### src/rtl/id_ex_stage.sv
`default_nettype none
// +--------------------------------------------------------------------------+
// | id_ex_stage : MIPS decode/issue register feeding the ALU, with load-use  |
// |               hazard detection and stall/flush control.                  |
// | Revision    : 1.0                                                        |
// +--------------------------------------------------------------------------+
module id_ex_stage #(
  parameter int DATA_W = 32,
  parameter int REG_AW = 5
) (
  input  logic              clk,
  input  logic              rst_n,
  input  logic              in_valid,
  output logic              in_ready,
  input  logic [31:0]       instr,
  input  logic [DATA_W-1:0] rs_data,
  input  logic [DATA_W-1:0] rt_data,
  input  logic              stall,
  input  logic              flush,
  output logic [DATA_W-1:0] a,
  output logic [DATA_W-1:0] b,
  output logic [3:0]        alu_op,
  output logic              out_valid,
  output logic [REG_AW-1:0] dest_reg,
  output logic              reg_we,
  output logic              mem_rd,
  output logic              mem_wr,
  output logic [DATA_W-1:0] store_data,
  output logic              illegal
);

  localparam logic [5:0] OP_RTYPE = 6'b000000;
  localparam logic [5:0] OP_BEQ   = 6'b000100;
  localparam logic [5:0] OP_ADDI  = 6'b001000;
  localparam logic [5:0] OP_ADDIU = 6'b001001;
  localparam logic [5:0] OP_ANDI  = 6'b001100;
  localparam logic [5:0] OP_ORI   = 6'b001101;
  localparam logic [5:0] OP_LW    = 6'b100011;
  localparam logic [5:0] OP_SW    = 6'b101011;

  localparam logic [3:0] ALU_ADD = 4'b0000;
  localparam logic [3:0] ALU_SUB = 4'b0001;
  localparam logic [3:0] ALU_OR  = 4'b0010;
  localparam logic [3:0] ALU_AND = 4'b0011;
  localparam logic [3:0] ALU_CMP = 4'b0100;

  logic [5:0]        w_opcode;
  logic [5:0]        w_funct;
  logic [REG_AW-1:0] w_rs;
  logic [REG_AW-1:0] w_rt;
  logic [REG_AW-1:0] w_rd;
  logic [DATA_W-1:0] w_sext;
  logic [DATA_W-1:0] w_zext;
  logic              w_unused;

  assign w_opcode = instr[31:26];
  assign w_funct  = instr[5:0];
  assign w_rs     = REG_AW'(instr[25:21]);
  assign w_rt     = REG_AW'(instr[20:16]);
  assign w_rd     = REG_AW'(instr[15:11]);
  assign w_sext   = DATA_W'(signed'(instr[15:0]));
  assign w_zext   = DATA_W'(instr[15:0]);
  assign w_unused = &{1'b0, instr[10:6]};

  logic              w_legal;
  logic [3:0]        w_op;
  logic [DATA_W-1:0] w_b;
  logic [REG_AW-1:0] w_dest;
  logic              w_we;
  logic              w_mrd;
  logic              w_mwr;
  logic              w_rt_src;

  always_comb begin
    w_legal  = 1'b1;
    w_op     = ALU_ADD;
    w_b      = w_sext;
    w_dest   = '0;
    w_we     = 1'b0;
    w_mrd    = 1'b0;
    w_mwr    = 1'b0;
    w_rt_src = 1'b0;
    case (w_opcode)
      OP_RTYPE: begin
        w_b      = rt_data;
        w_dest   = w_rd;
        w_we     = 1'b1;
        w_rt_src = 1'b1;
        case (w_funct)
          6'b100000, 6'b100001: w_op = ALU_ADD;
          6'b100010, 6'b100011: w_op = ALU_SUB;
          6'b100101:            w_op = ALU_OR;
          6'b100100:            w_op = ALU_AND;
          default:              w_legal = 1'b0;
        endcase
      end
      OP_ADDI, OP_ADDIU: begin
        w_dest = w_rt;
        w_we   = 1'b1;
      end
      OP_ANDI: begin
        w_op   = ALU_AND;
        w_b    = w_zext;
        w_dest = w_rt;
        w_we   = 1'b1;
      end
      OP_ORI: begin
        w_op   = ALU_OR;
        w_b    = w_zext;
        w_dest = w_rt;
        w_we   = 1'b1;
      end
      OP_LW: begin
        w_dest = w_rt;
        w_we   = 1'b1;
        w_mrd  = 1'b1;
      end
      OP_SW: begin
        w_mwr    = 1'b1;
        w_rt_src = 1'b1;
      end
      OP_BEQ: begin
        w_op     = ALU_CMP;
        w_b      = rt_data;
        w_rt_src = 1'b1;
      end
      default: w_legal = 1'b0;
    endcase
  end

  // A load still in this stage cannot forward to the next instruction yet.
  logic w_hz;
  logic w_accept;

  assign w_hz = out_valid && mem_rd && (dest_reg != '0) &&
                ((dest_reg == w_rs) || (w_rt_src && (dest_reg == w_rt)));
  assign in_ready = !stall && !w_hz;
  assign w_accept = in_valid && in_ready;

  always_ff @(posedge clk or negedge rst_n) begin
    if (!rst_n) begin
      a          <= '0;
      b          <= '0;
      alu_op     <= '0;
      out_valid  <= 1'b0;
      dest_reg   <= '0;
      reg_we     <= 1'b0;
      mem_rd     <= 1'b0;
      mem_wr     <= 1'b0;
      store_data <= '0;
      illegal    <= 1'b0;
    end else begin
      illegal <= 1'b0;
      if (flush) begin
        out_valid <= 1'b0;
        reg_we    <= 1'b0;
        mem_rd    <= 1'b0;
        mem_wr    <= 1'b0;
      end else if (!stall) begin
        if (w_accept && w_legal) begin
          a          <= rs_data;
          b          <= w_b;
          alu_op     <= w_op;
          out_valid  <= 1'b1;
          dest_reg   <= w_dest;
          reg_we     <= w_we && (w_dest != '0);
          mem_rd     <= w_mrd;
          mem_wr     <= w_mwr;
          store_data <= rt_data;
        end else begin
          // Hazard, idle and unsupported instructions all leave a bubble.
          out_valid <= 1'b0;
          reg_we    <= 1'b0;
          mem_rd    <= 1'b0;
          mem_wr    <= 1'b0;
          illegal   <= w_accept;
        end
      end
    end
  end

endmodule
`default_nettype wire

### config.mk
export PLATFORM = ihp-sg13g2
export DESIGN_NAME = id_ex_stage
export DESIGN_NICKNAME = d
export VERILOG_FILES = /design/src/rtl/id_ex_stage.sv
export SDC_FILE = /design/constraint.sdc
export NUM_CORES = 1
export LEC_CHECK = 0
export ABC_AREA = 1
export BUFFER_PORTS_ARGS = -buffer_cell sg13g2_buf_2
export CORE_ASPECT_RATIO = 0.8
export CORE_MARGIN = 25
export CORE_UTILIZATION = 39
export CTS_CLUSTER_SIZE = 6
export DETAILED_ROUTE_END_ITERATION = 8
export PLACE_DENSITY = 0.61
export RECOVER_POWER = 50
export SYNTH_ARGS = -nofsm -noshare
export SYNTH_HDL_FRONTEND = slang
export SYNTH_SLANG_ARGS = --single-unit
### constraint.sdc
create_clock -name clk -period 2.5 [get_ports clk]
set_clock_uncertainty 0.2 [all_clocks]
set_input_delay 0 -clock clk [delete_from_list [all_inputs] [get_ports clk]]
set_output_delay 0 -clock clk [all_outputs]
set_load 0.01 [all_outputs]
## Yosys cells after proc, flatten, opt, wreduce, memory -nomap -nowiden

Index checks and enable logic that the tools add are counted.

| word-level totals | value |
|---|---|
| input port bits | 101 |
| word-level logic and storage cells | 76 |
| output and inout bits | 111 |
| bits in registers | 110 |

| operators by class | value |
|---|---|
| reduce and logical (&&, ||, !) cells | 23 |
| bitwise logic cells | 2 |
| multiplexer cells | 25 |
| eq/ne operators | 16 |

Operator list:

| operator | number |
|---|---|
| 32-bit one-hot mux with 2 select lines | 1 |
| 6-bit == test, second input constant | 8 |
| 6-bit by 4-bit == test with 1-bit output, second input constant | 4 |
| 1-bit 2-to-1 mux | 20 |
| 3-bit one-hot mux with 4 select lines | 1 |
| 6-bit OR reduction | 2 |
| 5-bit == test | 2 |
| 5-bit one-hot mux with 2 select lines | 1 |
| 5-bit nonzero test | 2 |
| 1-bit logical AND | 8 |
| 7-bit OR reduction | 1 |
| 6-bit by 3-bit == test with 1-bit output, second input constant | 1 |
| 6-bit logical NOT | 1 |
| 2-bit one-hot mux with 3 select lines | 1 |
| 2-bit OR reduction | 3 |
| 5-bit OR reduction | 1 |
| 3-bit AND reduction | 1 |
| 3-bit OR reduction | 1 |
| 1-bit logical NOT | 2 |
| 2-bit by 1-bit != test with 1-bit output, second input constant | 1 |
| 1-bit NOT | 2 |
| 1-bit one-hot mux with 2 select lines | 1 |
| 1-bit logical OR | 1 |

## Logic depth before layout (Yosys ltp)

Gate-level depths: netlist (run 1).

| depth | value |
|---|---|
| word-level depth | 13 |
| depth in mapped cells | 15 |

## Worst setup path before layout (run 1)

Ideal clock, no wire load.

| timing path | value |
|---|---|
| kind | register to register |
| start point | register dest_reg[3] |
| end point | register dest_reg[2] |
| cell stages (with the launch flop) | 13 |
| setup time | 0.116 ns |
| data required time | 2.184 ns |
| period minus slack after synthesis | 1.408 ns |
| arrival time | 1.092 ns |
| path slack | 1.092 ns |
| path through | dfrbpq_1 > xor2_1 > a21oi_1 > nand3_1 > nand2_1 > nand2_1 > nand3_1 > nor2b_2 > buf_8 > buf_8 > buf_8 > nand2_1 > nand2_2 |

| on the way | value |
|---|---|
| cells in the longest elaborated chain, start to end | 9 |
| elaborated cells on any way between the ends | 12 |

RTL lines:

| what | RTL line | text |
|---|---|---|
| start, declared | 24 | `output logic [REG_AW-1:0] dest_reg,` |
| start signal, assigned | 165 | `dest_reg <= w_dest;` |
| 5-bit == test | 136 | `((dest_reg == w_rs) \|\| (w_rt_src && (dest_reg == w_rt)));` |
| 1-bit logical AND | 136 |  |
| 1-bit logical OR | 136 |  |
| 1-bit logical AND (*) | 135 | `assign w_hz = out_valid && mem_rd && (dest_reg != '0) &&` |
| 1-bit logical NOT (*) | 137 | `assign in_ready = !stall && !w_hz;` |
| 1-bit logical AND (*) | 137 |  |
| 1-bit logical AND (*) | 138 | `assign w_accept = in_valid && in_ready;` |
| 1-bit logical AND (*) | 160 | `if (w_accept && w_legal) begin` |
| 3-bit AND reduction (no source line) (*) | - |  |

Mark *: on every way between the ends. The rest lies on a longest branch, timed or not.
A chain may end at the register's enable or synchronous reset.

## Worst setup path in the final report (run 1)

| timing path | value |
|---|---|
| start point | input port instr[29] |
| end point | register a[21] |

| on the way | value |
|---|---|
| cells in the longest elaborated chain, start to end | 11 |
| elaborated cells on any way between the ends | 20 |

RTL lines:

| what | RTL line | text |
|---|---|---|
| start, declared | 15 | `input logic [31:0] instr,` |
| 6-bit by 3-bit == test with 1-bit output (tied with other cells) | 83 | `case (w_opcode)` |
| 3-bit OR reduction (no source line) | - |  |
| 1-bit 2-to-1 mux | 83 |  |
| 1-bit logical AND | 136 |  |
| 1-bit logical OR | 136 |  |
| 1-bit logical AND | 135 |  |
| 1-bit logical NOT | 137 |  |
| 1-bit logical AND | 137 |  |
| 1-bit logical AND | 138 |  |
| 1-bit logical AND (*) | 160 |  |
| 3-bit AND reduction (no source line) (*) | - |  |
| end signal, assigned | 161 | `a <= rs_data;` |
| end, declared | 20 | `output logic [DATA_W-1:0] a,` |

Marked as above.

==> results.json, run 1 <==
{
  "top_layer": "Metal4",
  "fin_tns_setup_ns": 0,
  "synth_cell_types": 26,
  "hpwl_microns": 21300,
  "die_height_microns": 193,
  "rsz0062_at_grt": "no",
  "antenna_found_initial": 0,
  "num-fill-cells": 1414,
  "drv_fanout": 1,
  "maxSlewHeadroom_pct": 82.4,
  "wl_microns": 27600,
  "dp_cells": 869,
  "fin_area_sq_mm": 0.0142,
  "crit_slowest_cell": "dlygate4sd3_1",
  "reg_top3": "a: 32 flops, b: 32 flops, store_data: 32 flops",
  "die_x_microns": 229,
  "status": "finished, violations left",
  "place.port_buffers": 210,
  "ios": 212,
  "hold_ws_ns": 0.0380,
  "rows": 37,
  "track_usage_pct": 8.23,
  "postRouteAntennaNets": 0,
  "crit_chain": "dlygate4sd3_1 > buf_2 > inv_1 > nor2_1 > dlygate4sd3_1 > nand2_1 > nand2_1 > nand3_1 > nand2_1 > nand2_1 > nand3_1 > nor2b_2 > buf_2 > buf_1 > buf_1 > nand2_1 > nand2_1 > dlygate4sd3_1",
  "area_delta_synth_final_pct": 41.8,
  "nWellTaps": 0,
  "ys_top_cells_by_area": "dfrbpq_1, nand2_1, nand2_2, buf_16, o21ai_1",
  "start_util_pct": 40.1,
  "slew_viol_final": 0,
  "dpl_cell_area_sq_mm": 0.0118,
  "tritoncts": "done",
  "finalHoldViolations": 0,
  "syn_avg_cell_area_sq_um": 16.1,
  "clk_pin_slew_ns": 0.03,
  "cp_common_cell": "nand2_1",
  "synth_top_area_share_pct": 53.4,
  "yosysTopAreaCell": "dfrbpq_1",
  "post-route-period-util_pct": 95.2,
  "leakage_nw": 775,
  "cts.htree.levels": 4,
  "avgRoutedWirePerCell_microns": 27.5,
  "synth_seq_area_share_pct": 53.4,
  "drcViolationCount": 0,
  "yosys-top-cells-count": "nand2_1, dfrbpq_1, nand2_2",
  "ys_seq_elements": 109,
  "critPathMaxFanout": 7,
  "total_power_w": 0.00513,
  "cts-resized-gates": 0,
  "wl_metal4_microns": 719,
  "drt-pass1-iter-count": 4,
  "cap_violations": 0,
  "clock_path_buffers": 2,
  "core-area_sq_mm": 0.0250,
  "die_area_sq_mm": 0.0443,
  "irDropWorstVdd_mv": 9.48,
  "fin_cells": 1004,
  "drtIter0Drc": 340,
  "path_class": "input pin to register",
  "drive_gt1_share_pct": 21.3,
  "grt_pass1_vias": 5558,
  "crit_family": "buffers and inverters",
  "cp-end-kind": "register",
  "cts_sinks": 109,
  "yosysMostFrequentCell": "nand2_1",
  "num-nets-final": 1104,
  "worstMarginPinSlew_ns": 0.442,
  "synth_ff_type": "dfrbpq_1",
  "grt.overflow.total": 0,
  "grt_max_degree": 17,
  "worstSetupStartpointType": "input pin",
  "clk_latency_ns": 0.30,
  "cts_buffers": 17,
  "max_freq_mhz": 420,
  "viasPerCell": 5.23,
  "vias": 5250,
  "syn_area_sq_mm": 0.0100,
  "yosys_warnings": 1,
  "grt_pass1_wl_microns": 40500,
  "setup_viol": 0,
  "violations": "max-fanout violations",
  "metal2Wirelength_microns": 15400,
  "power_density_mw_per_mm2": 362,
  "crit_buf_inv": 8,
  "globalplace.congestion": 0.561,
  "syn_nets": 723,
  "crit_path_max_incr_delay_ns": 0.37,
  "syn_inst": 622,
  "metal3_length_microns": 11500,
  "worstPathRequired_ns": 2.48,
  "root_buffer": "buf_8",
  "fin_crit_ns": 2.38,
  "critical_path_arrival_ns": 2.36,
  "n_antenna_cell": 0,
  "hold_class": "input pin to register"
}
==> cell usage in the layout (no fill, tap or decap), drive strengths merged <==
cell type    count
nor2            25
inv             43
nand2b           2
tielo            1
dlygate4sd3    113
nand4            2
xor2             6
dfrbpq         109
nor2b            2
nand2          340
o21ai           25
nor3             2
nand3b           1
nand3           11
a21oi           13
mux2             7
xnor2            2
buf            299
a22oi            1
==> layer usage <==
layer | track usage, % | vias up
Metal1 | - | 2745
Metal2 | 21.2 | 2396
Metal3 | 12.6 | 109
Metal4 | 0.121 | 0
Metal5 | 0 | -
==> logic make-up (layout without fill, tap and decap cells) <==
group / Yosys count / after routing / share of synthesized area (%)
buffers and inverters: 73 / 455 / 8.87
DFF: 109 / 109 / 53.4
and+or+nand+nor: 385 / 385 / 31.7
AOI/OAI and AO/OA: 39 / 39 / 3.55
muxes: 7 / 7 / 1.27
xor gates and xnor gates: 8 / 8 / 1.16
other: 1 / 1 / 0.0725
==> stage by stage <==
step	util (%)	worst slack, ns
4_1_cts	57.5	0.100
5_1_grt	56.8	0.000453
3_5_place_dp	47.1	0.500
3_3_place_gp	47.0	0.647
6_report	56.8	0.120
2_1_floorplan	-	1.09
==> power by group <==
part,total [W],internal [W],switching (W)
registers,0.00290,0.00279,0.000118
clock network,0.00146,0.000961,0.000497
logic,0.000772,0.000385,0.000387
total,0.00513,0.00413,0.00100
==> area by class of cell <==
type / instances / area [sq um] / area share (%)
multi-input combinational: 439 / 3770 / 26.6
clock inverter: 3 / 16.3 / 0.115
inverter: 40 / 223 / 1.57
clock buffer: 17 / 749 / 5.28
timing repair buffer: 395 / 4080 / 28.7
tie: 1 / 7.26 / 0.0512
sequential: 109 / 5340 / 37.6
==> path summary, 6_finish.rpt <==
| kind | start | endpoint | slack (ns) | cells past startpoint |
|---|---|---|---|---|
| max in group asynchronous | rst_n | store_data[15] | 1.13 | 5 |
| max reg2reg | dest_reg[2] | a[21] | 0.45 | 14 |
| max | instr[29] | a[21] | 0.12 | 18 |
| min | rs_data[17] | a[17] | 0.04 | 4 |
| min reg2reg | b[27] | b[27] | 0.09 | 2 |
| min in group asynchronous | rst_n | b[11] | 0.19 | 2 |
==> worst register-to-register path: stages (launching register included) <==
cell           delay (ns)
dfrbpq_1             0.25
nand2_1              0.09
o21ai_1              0.05
nor2_1               0.05
nand3_1              0.04
nand2_1              0.07
nand2_1              0.06
nand3_1              0.14
nor2b_2              0.10
buf_2                0.11
buf_1                0.16
buf_1                0.15
nand2_1              0.08
nand2_1              0.04
dlygate4sd3_1        0.36
==> repair_timing <==
action	in CTS	in global routing
setup buffers	0	2
hold endpoints to repair	125	0
hold buffers	113	0
setup endpoints to repair	0	5
No activity file was read; power rests on OpenSTA's default activity.
==> run 2, diff against run 1 <==
--- a/config.mk
+++ b/config.mk
@@ -5,14 +5,14 @@
 export SDC_FILE = /design/constraint.sdc
 export NUM_CORES = 1
 export LEC_CHECK = 0
-export ABC_AREA = 1
 export BUFFER_PORTS_ARGS = -buffer_cell sg13g2_buf_2
 export CORE_ASPECT_RATIO = 0.8
 export CORE_MARGIN = 25
 export CORE_UTILIZATION = 39
 export CTS_CLUSTER_SIZE = 6
 export DETAILED_ROUTE_END_ITERATION = 8
-export PLACE_DENSITY = 0.61
+export MAX_ROUTING_LAYER = Metal4
+export PLACE_DENSITY = 0.62
 export RECOVER_POWER = 50
 export SYNTH_ARGS = -nofsm -noshare
 export SYNTH_HDL_FRONTEND = slang
==> results.json, run 2 <==
{
  "cts_buffers": 17,
  "syn_avg_cell_area_sq_um": 25.7,
  "antenna_found_initial": 0,
  "hold_ws_ns": 0.0593,
  "area_delta_synth_final_pct": 43.6,
  "reg_top3": "a: 32 flops, b: 32 flops, store_data: 32 flops",
  "yosysTopAreaCell": "dfrbpq_1",
  "wl_microns": 23900,
  "synth_ff_type": "dfrbpq_1",
  "cts.htree.levels": 4,
  "leakage_nw": 705,
  "avgRoutedWirePerCell_microns": 33.9,
  "yosysMostFrequentCell": "mux2_1",
  "drtIter0Drc": 148,
  "synth_seq_area_share_pct": 58.8,
  "postRouteAntennaNets": 0,
  "track_usage_pct": 10.7,
  "syn_nets": 454,
  "ios": 212,
  "grt_pass1_wl_microns": 34600,
  "die_height_microns": 187,
  "place.port_buffers": 210,
  "drt-pass1-iter-count": 4,
  "post-route-period-util_pct": 88.4,
  "synth_comb_area_leader": "multiplexers",
  "synth_mux_area_share_pct": 24.0,
  "max_freq_mhz": 453,
  "drcViolationCount": 0,
  "r2r_start": "dest_reg[4]",
  "start_util_pct": 40.4,
  "core-area_sq_mm": 0.0225,
  "status": "finished, violations left",
  "cts_setup_buffers": 0,
  "clk_pin_slew_ns": 0.03,
  "die_area_sq_mm": 0.0412,
  "syn_inst": 353,
  "setup_viol": 0,
  "synth_xor_area_share_pct": 1.44,
  "tritoncts": "done",
  "worstSetupStartpointType": "input pin",
  "n_antenna_cell": 0,
  "slew_viol_final": 0,
  "viasPerCell": 5.58,
  "drv_fanout": 1,
  "critPathMaxFanout": 8,
  "nWellTaps": 0,
  "die_x_microns": 221,
  "globalplace.congestion": 0.709,
  "grt_pass1_vias": 4495,
  "finalHoldViolations": 0,
  "rows": 35,
  "fin_tns_setup_ns": 0,
  "rsz0062_at_grt": "no",
  "violations": "max-fanout violations",
  "crit_path_max_incr_delay_ns": 0.43,
  "grt.overflow.total": 0,
  "min_from": "stall",
  "crit_slowest_cell": "dlygate4sd3_1",
  "yosys.area_share.simple_pct": 5.49,
  "syn_area_sq_mm": 0.00909,
  "fin_crit_ns": 2.21,
  "cts_sinks": 109,
  "irDropWorstVdd_mv": 7.48,
  "yosys_warnings": 1,
  "crit_buf_inv": 5,
  "synth_cell_types": 32,
  "critical_path_arrival_ns": 2.19,
  "synth_top_area_share_pct": 58.8,
  "cp-end-kind": "register",
  "crit_start": "instr[30]",
  "ys_seq_elements": 109,
  "path_class": "input pin to register",
  "vias": 3937,
  "power_density_mw_per_mm2": 384,
  "final_cell_mix": "buf_1, mux2_1, dfrbpq_1, buf_2, dlygate4sd3_1",
  "num-nets-final": 806,
  "hold_class": "input pin to primary output",
  "root_buffer": "buf_8",
  "layout_commonest_cell": "buf_1",
  "grt_max_degree": 17,
  "clk_latency_ns": 0.29,
  "crit_chain": "dlygate4sd3_1 > buf_2 > nor3_2 > dlygate4sd3_1 > nand2_2 > nor4_2 > a21oi_1 > or2_1 > buf_1 > buf_1 > mux2_1",
  "worstMarginPinSlew_ns": 0.262,
  "worstPathRequired_ns": 2.48,
  "ys_top_cells_by_area": "dfrbpq_1, mux2_1, a21o_1, buf_16, buf_8",
  "crit_family": "buffers and inverters",
  "drive_gt1_share_pct": 17.7,
  "clock_path_buffers": 2,
  "maxSlewHeadroom_pct": 89.6,
  "hpwl_microns": 18300,
  "synth-compound-area-share_pct": 4.79,
  "yosys-top-cells-count": "mux2_1, dfrbpq_1, a21o_1",
  "cap_violations": 0
}
-- run 2: worst min-delay path, cell delays in order --
cell,delay [ns]
buf_2,0.07
a21oi_1,0.03
nor2b_1,0.07
buf_2,0.09
-- run 2: cell type report --
cell class	count	area, sq um
Multi-Input combinational cell	219	3240
Timing Repair Buffer	354	3680
Sequential cell	109	5340
Tie cell	1	7.26
Clock inverter	3	16.3
Fill cell	1148	9430
Clock buffer	17	749
Inverter	3	16.3
-- run 2: what timing repair did --
action	4_1_cts	5_1_grt
resized for setup	0	0
hold buffers	101	0
hold endpoints to repair	130	0
-- run 2: path summary, 6_finish.rpt --
kind	to	slack [ns]	cells after the start
worst max register to register	a[5]	0.46	8
worst max-delay path	a[5]	0.29	11
max in group asynchronous	b[8]	1.17	5
worst min register to register	reg_we	0.10	2
min in group asynchronous	a[31]	0.19	2
worst min-delay path	in_ready	0.06	4
-- run 2: kinds of logic (layout without fill, tap and decap cells) --
family	count (synthesis)	in the layout
other	1	1
multiplexers	120	120
XOR/XNOR	9	9
buffers and inverters	24	377
flip-flops	109	109
AO/OA/AOI/OAI	38	38
AND/OR/NAND/NOR	52	52
-- run 2: per-layer routing --
metal   GRT usage (%)  wire, microns  vias up  share of wire, %
Metal1              -              -     2038                 -
Metal3           11.9          10200       47                43
Metal5              -              0        -                 0
Metal4          0.142            321        0               1.3
Metal2           19.6          13400     1852                56
-- run 2: power by group --
group / switching, W / internal (W)
Sequential: 0.000104 / 0.00278
Combinational: 0.000304 / 0.000385
Clock: 0.000485 / 0.000961
Total: 0.000893 / 0.00412
-- run 2: metrics by stage --
step	setup WS [ns]	instance area, sq um	total power, W	util, %	instances
final	0.291	13000	0.00502	58.0	706
after CTS	0.323	13200	0.00512	58.9	706
after global placement	0.505	10800	0.00356	48.2	585
after global routing	0.179	13000	0.00520	58.0	706
after floorplan	0.915	9090	0.00316	-	353
after detailed placement	0.458	10800	0.00357	48.2	585
==> run 3, diff against run 2 <==
==> constraint.sdc (replaced) <==
create_clock -name clk -period 2.6 [get_ports clk]
set_clock_uncertainty 0.2 [all_clocks]
set_input_delay 0 -clock clk [delete_from_list [all_inputs] [get_ports clk]]
set_output_delay 0 -clock clk [all_outputs]
set_load 0.01 [all_outputs]
==> results.json, run 3 (synthesis results as in run 2) <==
{
  "status": "finished, violations left",
  "violations": "max-fanout violations",
  "path_depth": 11,
  "finalHoldViolations": 0,
  "viasPerCell": 5.53,
  "start_util_pct": 40.4,
  "die_x_microns": 221,
  "hold_ws_ns": 0.0382,
  "worstPathRequired_ns": 2.57,
  "n_antenna_cell": 0,
  "core-area_sq_mm": 0.0225,
  "clk_latency_ns": 0.29,
  "cts_sinks": 109,
  "total_power_w": 0.00483,
  "drtIter0Drc": 152,
  "avgRoutedWirePerCell_microns": 32.7,
  "grt_max_degree": 17,
  "crit_buf_inv": 5,
  "layout_commonest_cell": "buf_1",
  "post-route-period-util_pct": 84.4,
  "drv_fanout": 1,
  "rows": 35,
  "drive_gt1_share_pct": 18.7,
  "track_usage_pct": 10.3,
  "antenna_found_initial": 0,
  "wl_microns": 23100,
  "crit_chain": "dlygate4sd3_1 > buf_2 > nor3_2 > dlygate4sd3_1 > nand2_2 > nor4_2 > a21oi_1 > or2_1 > buf_2 > buf_1 > mux2_1",
  "metal2Wirelength_microns": 12800,
  "leakage_nw": 706,
  "final.setup.worst_slack_ns": 0.405,
  "rsz0062_at_grt": "no",
  "nWellTaps": 0,
  "wl_metal4_microns": 237,
  "hold_class": "input pin to register",
  "grt.overflow.total": 0,
  "setup_viol": 0,
  "r2r_start": "dest_reg[4]",
  "worstMarginPinSlew_ns": 0.244,
  "timing.rr.end": "b[6]",
  "critical_path_arrival_ns": 2.17,
  "irDropWorstVdd_mv": 7.33,
  "dp_cells": 583,
  "num-fill-cells": 1121,
  "drt-pass1-iter-count": 4,
  "timing.hold.worst_path_depth": 6,
  "power_density_mw_per_mm2": 368,
  "place_ws_ns": 0.538,
  "max_freq_mhz": 456,
  "cts-resized-gates": 0,
  "ios": 212,
  "r2r_slack_ns": 0.55,
  "path_class": "input pin to register",
  "grt_pass1_vias": 4417,
  "metal3_length_microns": 9990,
  "clock_path_buffers": 2,
  "place.port_buffers": 210,
  "crit_slowest_cell": "dlygate4sd3_1",
  "slew_viol_final": 0,
  "fin_cells": 705,
  "cp-end-kind": "register",
  "fin_crit_ns": 2.19,
  "die_height_microns": 187,
  "worstHoldEndpoint": "out_valid",
  "drcViolationCount": 0,
  "worstSetupStartpointType": "input pin",
  "postRouteAntennaNets": 0,
  "cts_buffers": 17,
  "crit_path_max_incr_delay_ns": 0.42,
  "grt_pass1_wl_microns": 33600,
  "crit_family": "buffers and inverters",
  "cts.htree.levels": 4,
  "cap_violations": 0,
  "globalplace.congestion": 0.716,
  "final_cell_mix": "buf_1, mux2_1, dfrbpq_1, buf_2, dlygate4sd3_1",
  "maxSlewHeadroom_pct": 90.3,
  "clk_pin_slew_ns": 0.03,
  "fin_tns_setup_ns": 0,
  "tritoncts": "done",
  "min_from": "in_valid",
  "num-nets-final": 805,
  "rr_worst_depth": 8,
  "critPathMaxFanout": 8,
  "vias": 3897,
  "area_delta_synth_final_pct": 44.3,
  "hpwl_microns": 18300,
  "die_area_sq_mm": 0.0412,
  "reg_top3": "a: 32 flops, b: 32 flops, store_data: 32 flops",
  "root_buffer": "buf_8"
}
-- run 3: routing by layer --
| metal | GRT usage, % | share of wire, % |
|---|---|---|
| Metal5 | - | 0 |
| Metal4 | 0.0655 | 1.0 |
| Metal2 | 18.7 | 56 |
| Metal3 | 11.6 | 43 |
-- run 3: tightest hold or removal path: cells and delay by family --
family          cells  cell delay [ns]
buf+inv             1             0.06
simple gates        3             0.34
compound gates      2             0.11
-- run 3: area by class of cell --
class / count / area, sq um / area share (%)
tie cells: 1 / 7.26 / 0.0553
clock inverters: 3 / 16.3 / 0.124
repair buffers: 353 / 3740 / 28.6
flip-flops and latches: 109 / 5340 / 40.7
multi-input cells: 219 / 3240 / 24.7
inverters: 3 / 16.3 / 0.124
clock buffers: 17 / 749 / 5.71
-- run 3: per-stage QoR --
| stage | area (sq um) | utilization (%) |
|---|---|---|
| 3_5_place_dp | 10900 | 48.4 |
| 2_1_floorplan | 9090 | - |
| 4_1_cts | 13300 | 59.2 |
| 6_report | 13100 | 58.3 |
| 5_1_grt | 13100 | 58.3 |
| 3_3_place_gp | 10900 | 48.4 |
-- run 3: worst max-delay path by stage --
stage	startpoint	to	slack [ns]
after global routing	instr[31]	store_data[16]	0.26
after global placement	dest_reg[4]	b[18]	0.60
after floorplan	dest_reg[4]	a[28]	1.01
final	instr[31]	b[6]	0.41
after CTS	instr[31]	b[19]	0.41
after detailed placement	dest_reg[4]	store_data[18]	0.54
-- run 3: what timing repair did --
| action | in CTS | in global routing |
|---|---|---|
| setup buffers | 0 | 0 |
| hold endpoints to repair | 125 | 0 |
| hold buffers | 102 | 0 |
-- run 3: report_power, final --
group | total [W] | switching [W] | internal, W
combinational | 0.000664 | 0.000293 | 0.000371
sequential | 0.00277 | 0.0000975 | 0.00267
clock | 0.00140 | 0.000473 | 0.000924
total | 0.00483 | 0.000863 | 0.00397
